**src/rtl/dmem_req_unit.sv**
```systemverilog
`default_nettype none
// ============================================================================
// Module   : dmem_req_unit
// Brief    : Data-memory request FSM (IDLE/REQ/WAIT) with alignment, byte
//            lanes, flush suppression and response timeout.
// Revision : 1.0
// ============================================================================
module dmem_req_unit #(
    parameter int unsigned MAX_WAIT = 16
) (
    input  logic        clk_i,
    input  logic        rst_ni,
    input  logic        req_valid_i,
    output logic        req_ready_o,
    input  logic        req_we_i,
    input  logic [31:0] req_addr_i,
    input  logic [31:0] req_wdata_i,
    input  logic [1:0]  req_width_i,
    input  logic        flush_i,
    output logic        dmem_req_o,
    input  logic        dmem_gnt_i,
    input  logic        dmem_rvalid_i,
    output logic        dmem_we_o,
    output logic [31:0] dmem_addr_o,
    output logic [3:0]  dmem_be_o,
    output logic [31:0] dmem_wdata_o,
    output logic        done_o,
    output logic        misalign_o,
    output logic        timeout_o,
    output logic        busy_o
);

    localparam logic [1:0] S_IDLE = 2'd0;
    localparam logic [1:0] S_REQ  = 2'd1;
    localparam logic [1:0] S_WAIT = 2'd2;

    localparam logic [7:0] C_MAX_WAIT = 8'(MAX_WAIT);

    logic [1:0]  r_state;
    logic        r_we;
    logic [31:0] r_addr;
    logic [3:0]  r_be;
    logic [31:0] r_wdata;
    logic [7:0]  r_cnt;
    logic        r_suppress;
    logic        r_done;
    logic        r_misalign;
    logic        r_timeout;

    logic        w_accept;
    logic        w_misalign;
    logic [3:0]  w_be;
    logic [31:0] w_wdata;
    logic [7:0]  w_cnt_next;
    logic        w_req_done;

    assign w_accept = req_valid_i && (r_state == S_IDLE);

    always_comb begin
        w_misalign = 1'b0;
        w_be       = 4'b0000;
        w_wdata    = req_wdata_i;
        case (req_width_i)
            2'd0: begin
                w_be    = 4'b0001 << req_addr_i[1:0];
                w_wdata = {4{req_wdata_i[7:0]}};
            end
            2'd1: begin
                w_misalign = req_addr_i[0];
                w_be       = 4'b0011 << {req_addr_i[1], 1'b0};
                w_wdata    = {2{req_wdata_i[15:0]}};
            end
            2'd2: begin
                w_misalign = (req_addr_i[1:0] != 2'b00);
                w_be       = 4'b1111;
            end
            default: w_misalign = 1'b1;
        endcase
    end

    // Saturating so a large MAX_WAIT can never alias through a wrap.
    assign w_cnt_next = (r_cnt == 8'hFF) ? r_cnt : r_cnt + 8'd1;

    // Grant and response in the same REQ cycle complete immediately.
    assign w_req_done = (r_state == S_REQ) && dmem_gnt_i && dmem_rvalid_i
                        && !flush_i && !r_suppress;

    always_ff @(posedge clk_i or negedge rst_ni) begin
        if (!rst_ni) begin
            r_state    <= S_IDLE;
            r_we       <= 1'b0;
            r_addr     <= 32'd0;
            r_be       <= 4'd0;
            r_wdata    <= 32'd0;
            r_cnt      <= 8'd0;
            r_suppress <= 1'b0;
            r_done     <= 1'b0;
            r_misalign <= 1'b0;
            r_timeout  <= 1'b0;
        end else begin
            r_done     <= 1'b0;
            r_misalign <= 1'b0;
            r_timeout  <= 1'b0;
            case (r_state)
                S_IDLE: begin
                    if (w_accept) begin
                        if (w_misalign) begin
                            r_misalign <= 1'b1;
                        end else begin
                            r_state    <= S_REQ;
                            r_we       <= req_we_i;
                            r_addr     <= {req_addr_i[31:2], 2'b00};
                            r_be       <= w_be;
                            r_wdata    <= w_wdata;
                            r_suppress <= 1'b0;
                        end
                    end
                end
                S_REQ: begin
                    if (dmem_gnt_i) begin
                        if (dmem_rvalid_i) begin
                            r_state    <= S_IDLE;
                            r_suppress <= 1'b0;
                        end else begin
                            r_state    <= S_WAIT;
                            r_cnt      <= 8'd0;
                            r_suppress <= r_suppress | flush_i;
                        end
                    end else if (flush_i) begin
                        r_state    <= S_IDLE;
                        r_suppress <= 1'b0;
                    end
                end
                S_WAIT: begin
                    if (dmem_rvalid_i) begin
                        r_state    <= S_IDLE;
                        r_done     <= !(r_suppress || flush_i);
                        r_suppress <= 1'b0;
                    end else begin
                        r_cnt <= w_cnt_next;
                        if (w_cnt_next == C_MAX_WAIT) begin
                            r_state    <= S_IDLE;
                            r_timeout  <= 1'b1;
                            r_suppress <= 1'b0;
                        end else begin
                            r_suppress <= r_suppress | flush_i;
                        end
                    end
                end
                default: begin
                    r_state    <= S_IDLE;
                    r_suppress <= 1'b0;
                end
            endcase
        end
    end

    assign req_ready_o  = (r_state == S_IDLE);
    assign busy_o       = (r_state != S_IDLE);
    assign dmem_req_o   = (r_state == S_REQ);
    assign dmem_we_o    = r_we;
    assign dmem_addr_o  = r_addr;
    assign dmem_be_o    = r_be;
    assign dmem_wdata_o = r_wdata;
    assign done_o       = r_done | w_req_done;
    assign misalign_o   = r_misalign;
    assign timeout_o    = r_timeout;

endmodule
`default_nettype wire

```
**config.mk**
```make
export PLATFORM = asap7
export DESIGN_NAME = dmem_req_unit
export DESIGN_NICKNAME = d
export VERILOG_FILES = /design/src/rtl/dmem_req_unit.sv
export SDC_FILE = /design/constraint.sdc
export NUM_CORES = 1
export LEC_CHECK = 0
export BUFFER_PORTS_ARGS = -buffer_cell BUFx4_ASAP7_75t_R
export CAP_MARGIN = 10
export CELL_PAD_IN_SITES_DETAIL_PLACEMENT = 1
export CELL_PAD_IN_SITES_GLOBAL_PLACEMENT = 2
export CORE_MARGIN = 1
export CORE_UTILIZATION = 25
export CORNER = BC
export CTS_CLUSTER_SIZE = 30
export DETAILED_ROUTE_END_ITERATION = 8
export PLACE_DENSITY = 0.7
export SLEW_MARGIN = 20
export SYNTH_ARGS = -nofsm -noshare
export SYNTH_HDL_FRONTEND = slang
export SYNTH_SLANG_ARGS = --single-unit
```
**constraint.sdc**
```tcl
# times in ps, capacitances in fF
create_clock -name clk_i -period 250 [get_ports clk_i]
set_input_delay 37.5 -clock clk_i [delete_from_list [all_inputs] [get_ports clk_i]]
set_output_delay 37.5 -clock clk_i [all_outputs]
set_load 0.5 [all_outputs]
```
==> results of run 1 <==
==> power by group through the flow <==
stage          clock network, mW  registers, mW  logic (mW)
5_1_grt                    0.365          0.995        1.10
3_5_place_dp                   0          0.997        1.06
4_1_cts                    0.350          0.984        1.06
3_3_place_gp                   0          0.995        1.05
6_report                   0.343          0.981        1.04
2_1_floorplan                  0          0.964       0.565
==> through the flow <==
stage	setup WS (ps)	hold slack [ps]	instances	utilization [%]	cell area, um^2
floorplan	55.17	20.60	523	-	63.70
detailed placement	47.61	39.35	762	33.97	80.73
CTS	25.36	4.535	777	34.73	82.54
global route	19.52	2.297	777	34.73	82.54
global placement	49.49	39.27	762	33.97	80.73
finish	26.38	7.197	777	34.73	82.54
==> worst paths after layout <==
| check | from | end | slack [ps] |
|---|---|---|---|
| worst max-delay path | r_state[0] | done_o | 26 |
| worst min-delay path | rst_ni | dmem_addr_o[31] | 7 |
| worst max register to register | r_state[1] | dmem_wdata_o[28] | 42 |
| worst min register to register | dmem_wdata_o[24] | dmem_wdata_o[24] | 39 |
| max in group asynchronous | rst_ni | dmem_addr_o[22] | 194 |
| min in group clk_i | req_addr_i[10] | dmem_addr_o[10] | 7 |
==> state kept, by name, summed over array words and instances (netlist names) <==
signal	flops
r_suppress	1
misalign_o	1
timeout_o	1
dmem_be_o	4
r_done	1
r_state	2
dmem_wdata_o	32
dmem_addr_o	30
r_cnt	8
dmem_we_o	1
==> cell usage in the layout, fill, tap and decap left out, drive strengths merged <==
cell type	synthesis	routed
OAI22	1	1
OAI21	3	3
OA21	13	13
OR2	2	2
NOR3	1	1
AND4	3	3
TIELO	1	2
XOR2	1	1
NOR2	4	4
INV	89	92
NAND2	43	43
OA211	29	29
OR3	9	9
DFFASRHQN	81	81
AND5	1	1
OR4	3	3
OR5	1	1
AND2	4	4
AO21	50	50
TIEHI	1	81
AOI21	25	25
AND3	47	47
BUF	30	167
==> layer usage <==
layer  GRT usage (%)  part of all wire, %  up-vias
M1                 -                    -     1784
M4             3.066                  8.8       89
M7                 0                    0        -
M5             2.470                  4.8        0
M3             12.43                   46      242
M2             14.00                   40     2673
M6                 0                    0        0
==> logic make-up (layout without fill, tap and decap cells) <==
family | Yosys count | count (layout) | synth area share (%)
buf+inv | 119 | 259 | 10.23
flops | 81 | 81 | 51.04
other cells | 2 | 83 | 0.1454
simple gates | 118 | 118 | 17.55
xor+xnor | 1 | 1 | 0.2666
compound gates | 121 | 121 | 20.77
==> cell type report <==
cell class,instances,area share (%)
sequential,81,37.20
multi-input combinational,240,28.19
timing repair buffer,155,19.27
inverter,89,4.716
tie,83,4.399
tap,114,4.028
clock buffer,12,1.890
clock inverter,3,0.3003
==> worst max-delay path: stages (launching register included) <==
cell         delay, ps
DFFASRHQNx1         56
INVx1               21
AND3x1              27
AO21x1              15
BUFx4               17
==> run metrics, run 1 <==
outcome completed; Synth Flop Type DFFASRHQNx1; # DRC 0; period utilisation layout between 80% and 90%; RSZ-0062 raised after global routing no; setup violators final 0; setup repair bufs after CTS 0; grt ovf 0; Worst-Margin Slew about 170 ps; filler cell count in the final layout 1428; CTS max path bufs 2; Routed WL ~1600 um; syn avg cell area between 0.1 and 0.15 um^2; total CTS buffers 9; share of the synthesized area in the top cell type between 50% and 60%; largest net degree at the start of global routing a little over 80; I/O Buffers between 100 and 150; max_slew headroom a little under half; die width between 15 and 20 um; Final Skew 2.925 ps; synthesis-stage register bit count between 80 and 90; maximum fanout along the worst path 5; Period minus WS final 223.6 ps; register area share after synthesis 51.04%; crit path DAT 186 ps; # hold bufs at CTS 0; Yosys warnings 1; Core ar. approximately 240 um^2; Leak 40.86 nW; max-cap viol count 0; CP Class reg2out; Worst-Skew Late Latency approximately 48 ps; HPWL Detailed ~1200 um; CTS resizes 0; Mapped Area approximately 60 um^2; Combinational Power Share ~44%; I/O pin total ~150; Hold Vio Cnt, Final 0; Worst EP required ~210 ps; Slew Limit Fails 0; Pwr Total 2.367 mW; drt pass-1 iters 3; die area just over 300 um^2; Async SR Flop Fraction 100.0%; first-pass GRT wire length approximately 2500 um; Clock power frac 14.5%; vias in the first global route 4772; largest cells by area after synthesis DFFASRHQNx1, AO21x1, AND3x1; share of layout cells above drive strength 1 around 33%; switch share approximately a third; global router's overall resource usage between 6 and 7%; diodes inserted 0; routed length on M3 ~750 um; Commonest cells post-synth INVx1, DFFASRHQNx1, AO21x1; internal power 1.624 mW; P&R area growth vs syn 37.20%; cell with the most instances after synthesis INVx1; wl on M2 647 um; peak supply drop between 5000 and 6000 uV; worst reg2reg path depth 4; fmax about 4.5 GHz; drt initial violations 95; FF/Latch Area 30.71 um^2; Setup crit end kind primary output; Die H 17.51 um; via density per instance about 6.2; WL/cell roughly 2.1 um; cell count after synthesis roughly 440; clk root buf BUFx4; PD cells about 29000 mW/mm^2; Flop pwr share between 40 and 50%; # H-tree levels 3; Final Wtd Congestion ~0.54; Setup TNS 0 ps; Synth area leader DFFASRHQNx1; TritonCTS clock tree built; Hold WC Path Type in2async; Vias roughly 4800; Starting Density 25.31%; clk slew on worst S/H paths between 15 and 20 ps; CTS sink count 81; sw power roughly 740 uW; nets approximately 730; Netlist cell types 25; Rows 57; Final ANT Viol Nets 0; WL M4 around 140 um; footprint of the multi-input gates around 23 um^2; CP Launch Type flop
Power figures use the tool's default switching activity.
==> run 2: changes to the inputs <==
--- a/config.mk
+++ b/config.mk
@@ -5,6 +5,7 @@
 export SDC_FILE = /design/constraint.sdc
 export NUM_CORES = 1
 export LEC_CHECK = 0
+export ABC_AREA = 1
 export BUFFER_PORTS_ARGS = -buffer_cell BUFx4_ASAP7_75t_R
 export CAP_MARGIN = 10
 export CELL_PAD_IN_SITES_DETAIL_PLACEMENT = 1
@@ -15,7 +16,7 @@
 export CTS_CLUSTER_SIZE = 30
 export DETAILED_ROUTE_END_ITERATION = 8
 export PLACE_DENSITY = 0.7
-export SLEW_MARGIN = 20
+export SLEW_MARGIN = 40
 export SYNTH_ARGS = -nofsm -noshare
 export SYNTH_HDL_FRONTEND = slang
 export SYNTH_SLANG_ARGS = --single-unit
==> run 2 against run 1 <==
Clock power shrank 11%; clock skew about the same; critical endpoint unchanged; total power decreased by 32%; maximum frequency rose by 5.8%; count of clock-buffer cells in the layout shrank 2; global-route usage decreased by 0.26 points; cell count up 3.2%; via count is 1.8% lower; synthesized area rose by 2.4%; utilization is 0.098 points lower; die area rose by 2.1%.
==> run metrics, run 2 <==
switch share 32.61%; Async SR Flop Fraction 100.0%; clk root buf BUFx4; clk slew on worst S/H paths approximately 22 ps; PD cells just under 20000 mW/mm^2; maximum fanout along the worst path 5; diodes inserted 0; Starting Density between 20% and 30%; share of the synthesized area in the top cell type between 40% and 50%; Worst-Skew Late Latency around 48 ps; CP Class reg2out; Rows 57; Leak between 30 and 40 nW; fin util roughly 35%; grt ovf 0; total CTS buffers 9; first-pass GRT wire length roughly 2500 um; outcome completed; I/O Buffers 145; nets between 700 and 800; internal power 1.088 mW; Hold Vio Cnt, Final 0; # DRC 0; Final Wtd Congestion 0.5268; Synth area leader DFFASRHQNx1; critical path, cell by cell INVx1 > AND3x1 > AO21x1 > BUFx4; crit path DAT 174 ps; # H-tree levels 3; Worst-Margin Slew 104.1 ps; period utilisation layout 84.56%; cell with the most instances after synthesis INVx1; Vias 4700; CTS resizes 0; Core ar. 241.0 um^2; max_slew headroom 67.48%; vias in the first global route ~4600; setup repair bufs after CTS 0; share of layout cells above drive strength 1 31.69%; Setup crit end kind primary output; synthesis-stage register bit count 81; sw power 526.6 uW; RSZ-0062 raised after global routing no; peak supply drop approximately 4000 uV; Netlist cell types 30; Routed WL 1580 um; Final Skew around 2.9 ps; Commonest cells post-synth INVx1, DFFASRHQNx1, AO21x1; Synth Flop Type DFFASRHQNx1; die area approximately 310 um^2; Final ANT Viol Nets 0; CP peak stage delay approximately 55 ps; CTS sink count approximately 80; cell count after synthesis between 400 and 500; # hold bufs at CTS 1; Period minus WS final around 210 ps; commonest non-fill, non-tap cell in the layout BUFx4; Combinational Power Share around two fifths; register area share after synthesis 49.87%; Setup TNS 0 ps; TritonCTS clock tree built; Slew Limit Fails 0; Hold WC Path Type in2reg; I/O pin total about 150; drt initial violations between 50 and 60; via density per instance ~5.9; largest cells by area after synthesis DFFASRHQNx1, AO21x1, NOR2x1; syn avg cell area between 0.1 and 0.15 um^2; CP max-delay cell DFFASRHQNx1; drt pass-1 iters 4; CP Launch Type flop; CTS max path bufs 2; die width about 18 um; Mapped Area 61.57 um^2; Worst EP required ~210 ps; WL/cell about 2.0 um; Clock power frac 18.9%; Largest register FFs 32; Die H between 15 and 20 um; fmax approximately 4.7 GHz; global router's overall resource usage 6.221%; setup violators final 0; HPWL Detailed roughly 1200 um; largest net degree at the start of global routing 51; P&R area growth vs syn 35.54%; Flop pwr share 42.0%; commonest cells after routing, fill and taps aside BUFx4, INVx1, DFFASRHQNx1, TIEHIx1, AO21x1; Yosys warnings 1; max-cap viol count 0
-- run 2: worst max-delay path, delay by kind of cell (launching register included) --
family | cells | cell delay [ps]
AO/OA/AOI/OAI | 1 | 15
buffers and inverters | 2 | 32
flip-flops | 1 | 55
AND/OR/NAND/NOR | 1 | 23
-- run 2: worst paths after layout --
| kind | startpoint | cells after the start | endpoint | slack (ps) |
|---|---|---|---|---|
| worst min register to register | r_cnt[5] | 1 | r_cnt[5] | 47 |
| max in group asynchronous | rst_ni | 3 | dmem_wdata_o[21] | 170 |
| min in group asynchronous | rst_ni | 2 | dmem_addr_o[6] | 5 |
| worst max register to register | r_cnt[0] | 8 | timeout_o | 39 |
| worst max-delay path | r_state[0] | 4 | done_o | 39 |
| worst min-delay path | req_addr_i[10] | 2 | dmem_addr_o[10] | 4 |
-- run 2: layer usage --
layer / GRT usage (%) / up-vias / routed length, um
M7: 0 / - / 0
M3: 10.66 / 256 / 661
M5: 2.569 / 0 / 79
M6: 0 / 0 / 0
M4: 2.264 / 83 / 130
M1: - / 1771 / -
M2: 15.36 / 2590 / 708
-- run 2: final cells by class --
type / count / area (um^2)
fillers: 1443 / 157.6
multi-input cells: 255 / 24.03
tie cells: 83 / 3.630
flip-flops and latches: 81 / 30.71
inverters: 98 / 4.330
clock inverters: 6 / 0.5103
repair buffers: 155 / 15.83
well taps: 114 / 3.324
clock buffers: 10 / 1.094
-- run 2: kinds of logic after synthesis --
kind of cell | synth area share [%]
simple gates | 20.27
buf+inv | 10.96
compound gates | 18.75
flops | 49.87
other cells | 0.1421
-- run 2: through the flow --
stage                     power [mW]  area (um^2)  worst slack (ps)  std cells  hold slack (ps)
final                          1.615        83.46             38.60        802            3.856
after floorplan                1.033        65.11             54.24        538            20.60
after detailed placement       1.330        81.78             31.36        785            46.51
after CTS                      1.636        83.46             37.39        802            1.856
after global placement         1.325        81.78             33.39        785            45.87
after global routing           1.685        83.46             29.93        802           0.4464
-- run 2: power groups by stage --
| stage | combinational, mW | clock, mW | sequential, mW |
|---|---|---|---|
| 4_1_cts | 0.641 | 0.315 | 0.680 |
| 6_report | 0.632 | 0.305 | 0.678 |
| 5_1_grt | 0.669 | 0.329 | 0.686 |
| 2_1_floorplan | 0.351 | 0 | 0.682 |
| 3_5_place_dp | 0.637 | 0 | 0.692 |
| 3_3_place_gp | 0.634 | 0 | 0.691 |
==> run 3: changes to the inputs <==
==> constraint.sdc (replaced) <==
# times in ps, capacitances in fF
create_clock -name clk_i -period 200 [get_ports clk_i]
set_input_delay 30 -clock clk_i [delete_from_list [all_inputs] [get_ports clk_i]]
set_output_delay 30 -clock clk_i [all_outputs]
set_load 0.5 [all_outputs]
==> run 3 against run 2 <==
Die area stayed put; sequential share of layout area is 2.0 points lower; clock power is 23% higher; cell area is 5.6% higher; critical path depth is 1 higher; flip-flop and latch count stayed put; non-clock buffer count is 56 higher; setup slack worse by 36 ps; sequential power is 24% higher; routed wire length is 4.1% higher; combinational power is 35% higher; utilization is 1.9 points higher.
==> run metrics, run 3 (same netlist as run 2, synthesis figures left out) <==
outcome completed; Routed WL between 1500 and 2000 um; Rows 57; CTS sink count 81; global router's overall resource usage between 6 and 7%; setup violators final 0; P&R area growth vs syn 43.15%; total CTS buffers 9; die area 313.0 um^2; TritonCTS clock tree built; share of layout cells above drive strength 1 36.96%; Final ANT Viol Nets 0; first-pass GRT wire length 2588 um; CP Class reg2out; fmax ~5.1 GHz; WL/cell ~1.9 um; Final Wtd Congestion 0.5288; Worst EP required approximately 170 ps; drt initial violations 87; Post-Place Cells around 800; period utilisation layout between 90 and 100%; Cell Area, Placed ~83 um^2; setup ws final about 3 ps; Largest register FFs 32; # DRC 0; RSZ-0062 raised after global routing yes; vias in the first global route around 4800; clk slew on worst S/H paths between 20 and 25 ps; Setup WS pre-CTS approximately 2.7 ps; HPWL Detailed ~1200 um; I/O Buffers between 100 and 150; via density per instance between 5 and 6; clk root buf BUFx4; Leak about 43 nW; I/O pin total 148; peak supply drop 5054 uV; die width around 18 um; Hold WC Path Type in2reg; CTS max path bufs 2; Vias between 4000 and 5000; diodes inserted 0; # H-tree levels 3; max_slew headroom around two thirds; PD cells approximately 23000 mW/mm^2; Worst-Margin Slew 105.2 ps; crit path DAT ~170 ps; Starting Density about a quarter; filler-free cell count of the finished design ~860; max-cap viol count 0; grt ovf 0; Final Skew ~3.7 ps; post-route cell area around 88 um^2; largest net degree at the start of global routing 40; Worst-Skew Late Latency ~49 ps; Setup crit end kind primary output; maximum fanout along the worst path 2; Hold Vio Cnt, Final 0; Core ar. ~240 um^2; commonest non-fill, non-tap cell in the layout BUFx4; Slew Limit Fails 0; drt pass-1 iters 4; CP Launch Type flop; Period minus WS final 196.9 ps; nets slightly above 800; commonest cells after routing, fill and taps aside BUFx4, INVx1, DFFASRHQNx1, TIEHIx1, AO21x1; Die H approximately 18 um
-- run 3: layout make-up --
class                      instances  area [um^2]
tie                               83        3.630
multi-input combinational        255        24.03
tap                              114        3.324
clock buffer                       9       0.9185
timing repair buffer             211        20.56
sequential                        81        30.71
clock inverter                     7       0.6269
fill                            1520        152.9
inverter                          98        4.345
-- run 3: repair_timing --
item | CTS | global route
pin swaps | 2 | 3
hold buffers | 41 | 1
endpoints found under the setup margin | 1 | 3
setup buffers | 3 | 3
resized for setup | 2 | 0
endpoints found under the hold margin | 77 | 1
-- run 3: final timing paths --
| kind | start | end | slack [ps] | depth (start not counted) |
|---|---|---|---|---|
| max | r_state[0] | done_o | 3 | 5 |
| min | dmem_gnt_i | r_state[0] | 5 | 3 |
| max reg2reg | r_state[1] | dmem_we_o | 9 | 6 |
| min reg2reg | dmem_wdata_o[12] | dmem_wdata_o[12] | 49 | 2 |
| max in group asynchronous | rst_ni | dmem_wdata_o[29] | 108 | 4 |
| min in group asynchronous | rst_ni | dmem_addr_o[31] | 12 | 3 |
-- run 3: metal layers --
layer  vias up  GRT usage, %  routed length, um
M2        2626         16.03                738
M1        1882             -                  -
M4          87         2.338                135
M7           -             0                  0
M6           0             0                  0
M5           0         2.022                 66
M3         282         11.31                703
-- run 3: where the power goes --
group / leakage (nW) / internal, mW / switching (mW) / total (mW)
clock: 1.16 / 0.132 / 0.245 / 0.376
combinational: 32.5 / 0.521 / 0.332 / 0.852
sequential: 9.18 / 0.731 / 0.108 / 0.840
-- run 3: through the flow --
| step | power [mW] | util, % | hold WS (ps) | TNS (ps) |
|---|---|---|---|---|
| finish | 2.068 | 36.57 | 4.665 | 0 |
| global route | 2.153 | 36.57 | 2.770 | -5.110 |
| CTS | 2.082 | 36.43 | 2.427 | -0.1104 |
| detailed placement | 1.685 | 34.43 | 47.01 | 0 |
| global placement | 1.678 | 34.43 | 45.86 | 0 |
| floorplan | 1.291 | - | 13.10 | 0 |
-- run 3: worst max-delay path, cell delays in order, from the launching register on --
cell and delay, ps:
DFFASRHQNx1 45, BUFx3 18, INVx2 6, AND3x1 19
AO21x1 16, BUFx4f 13
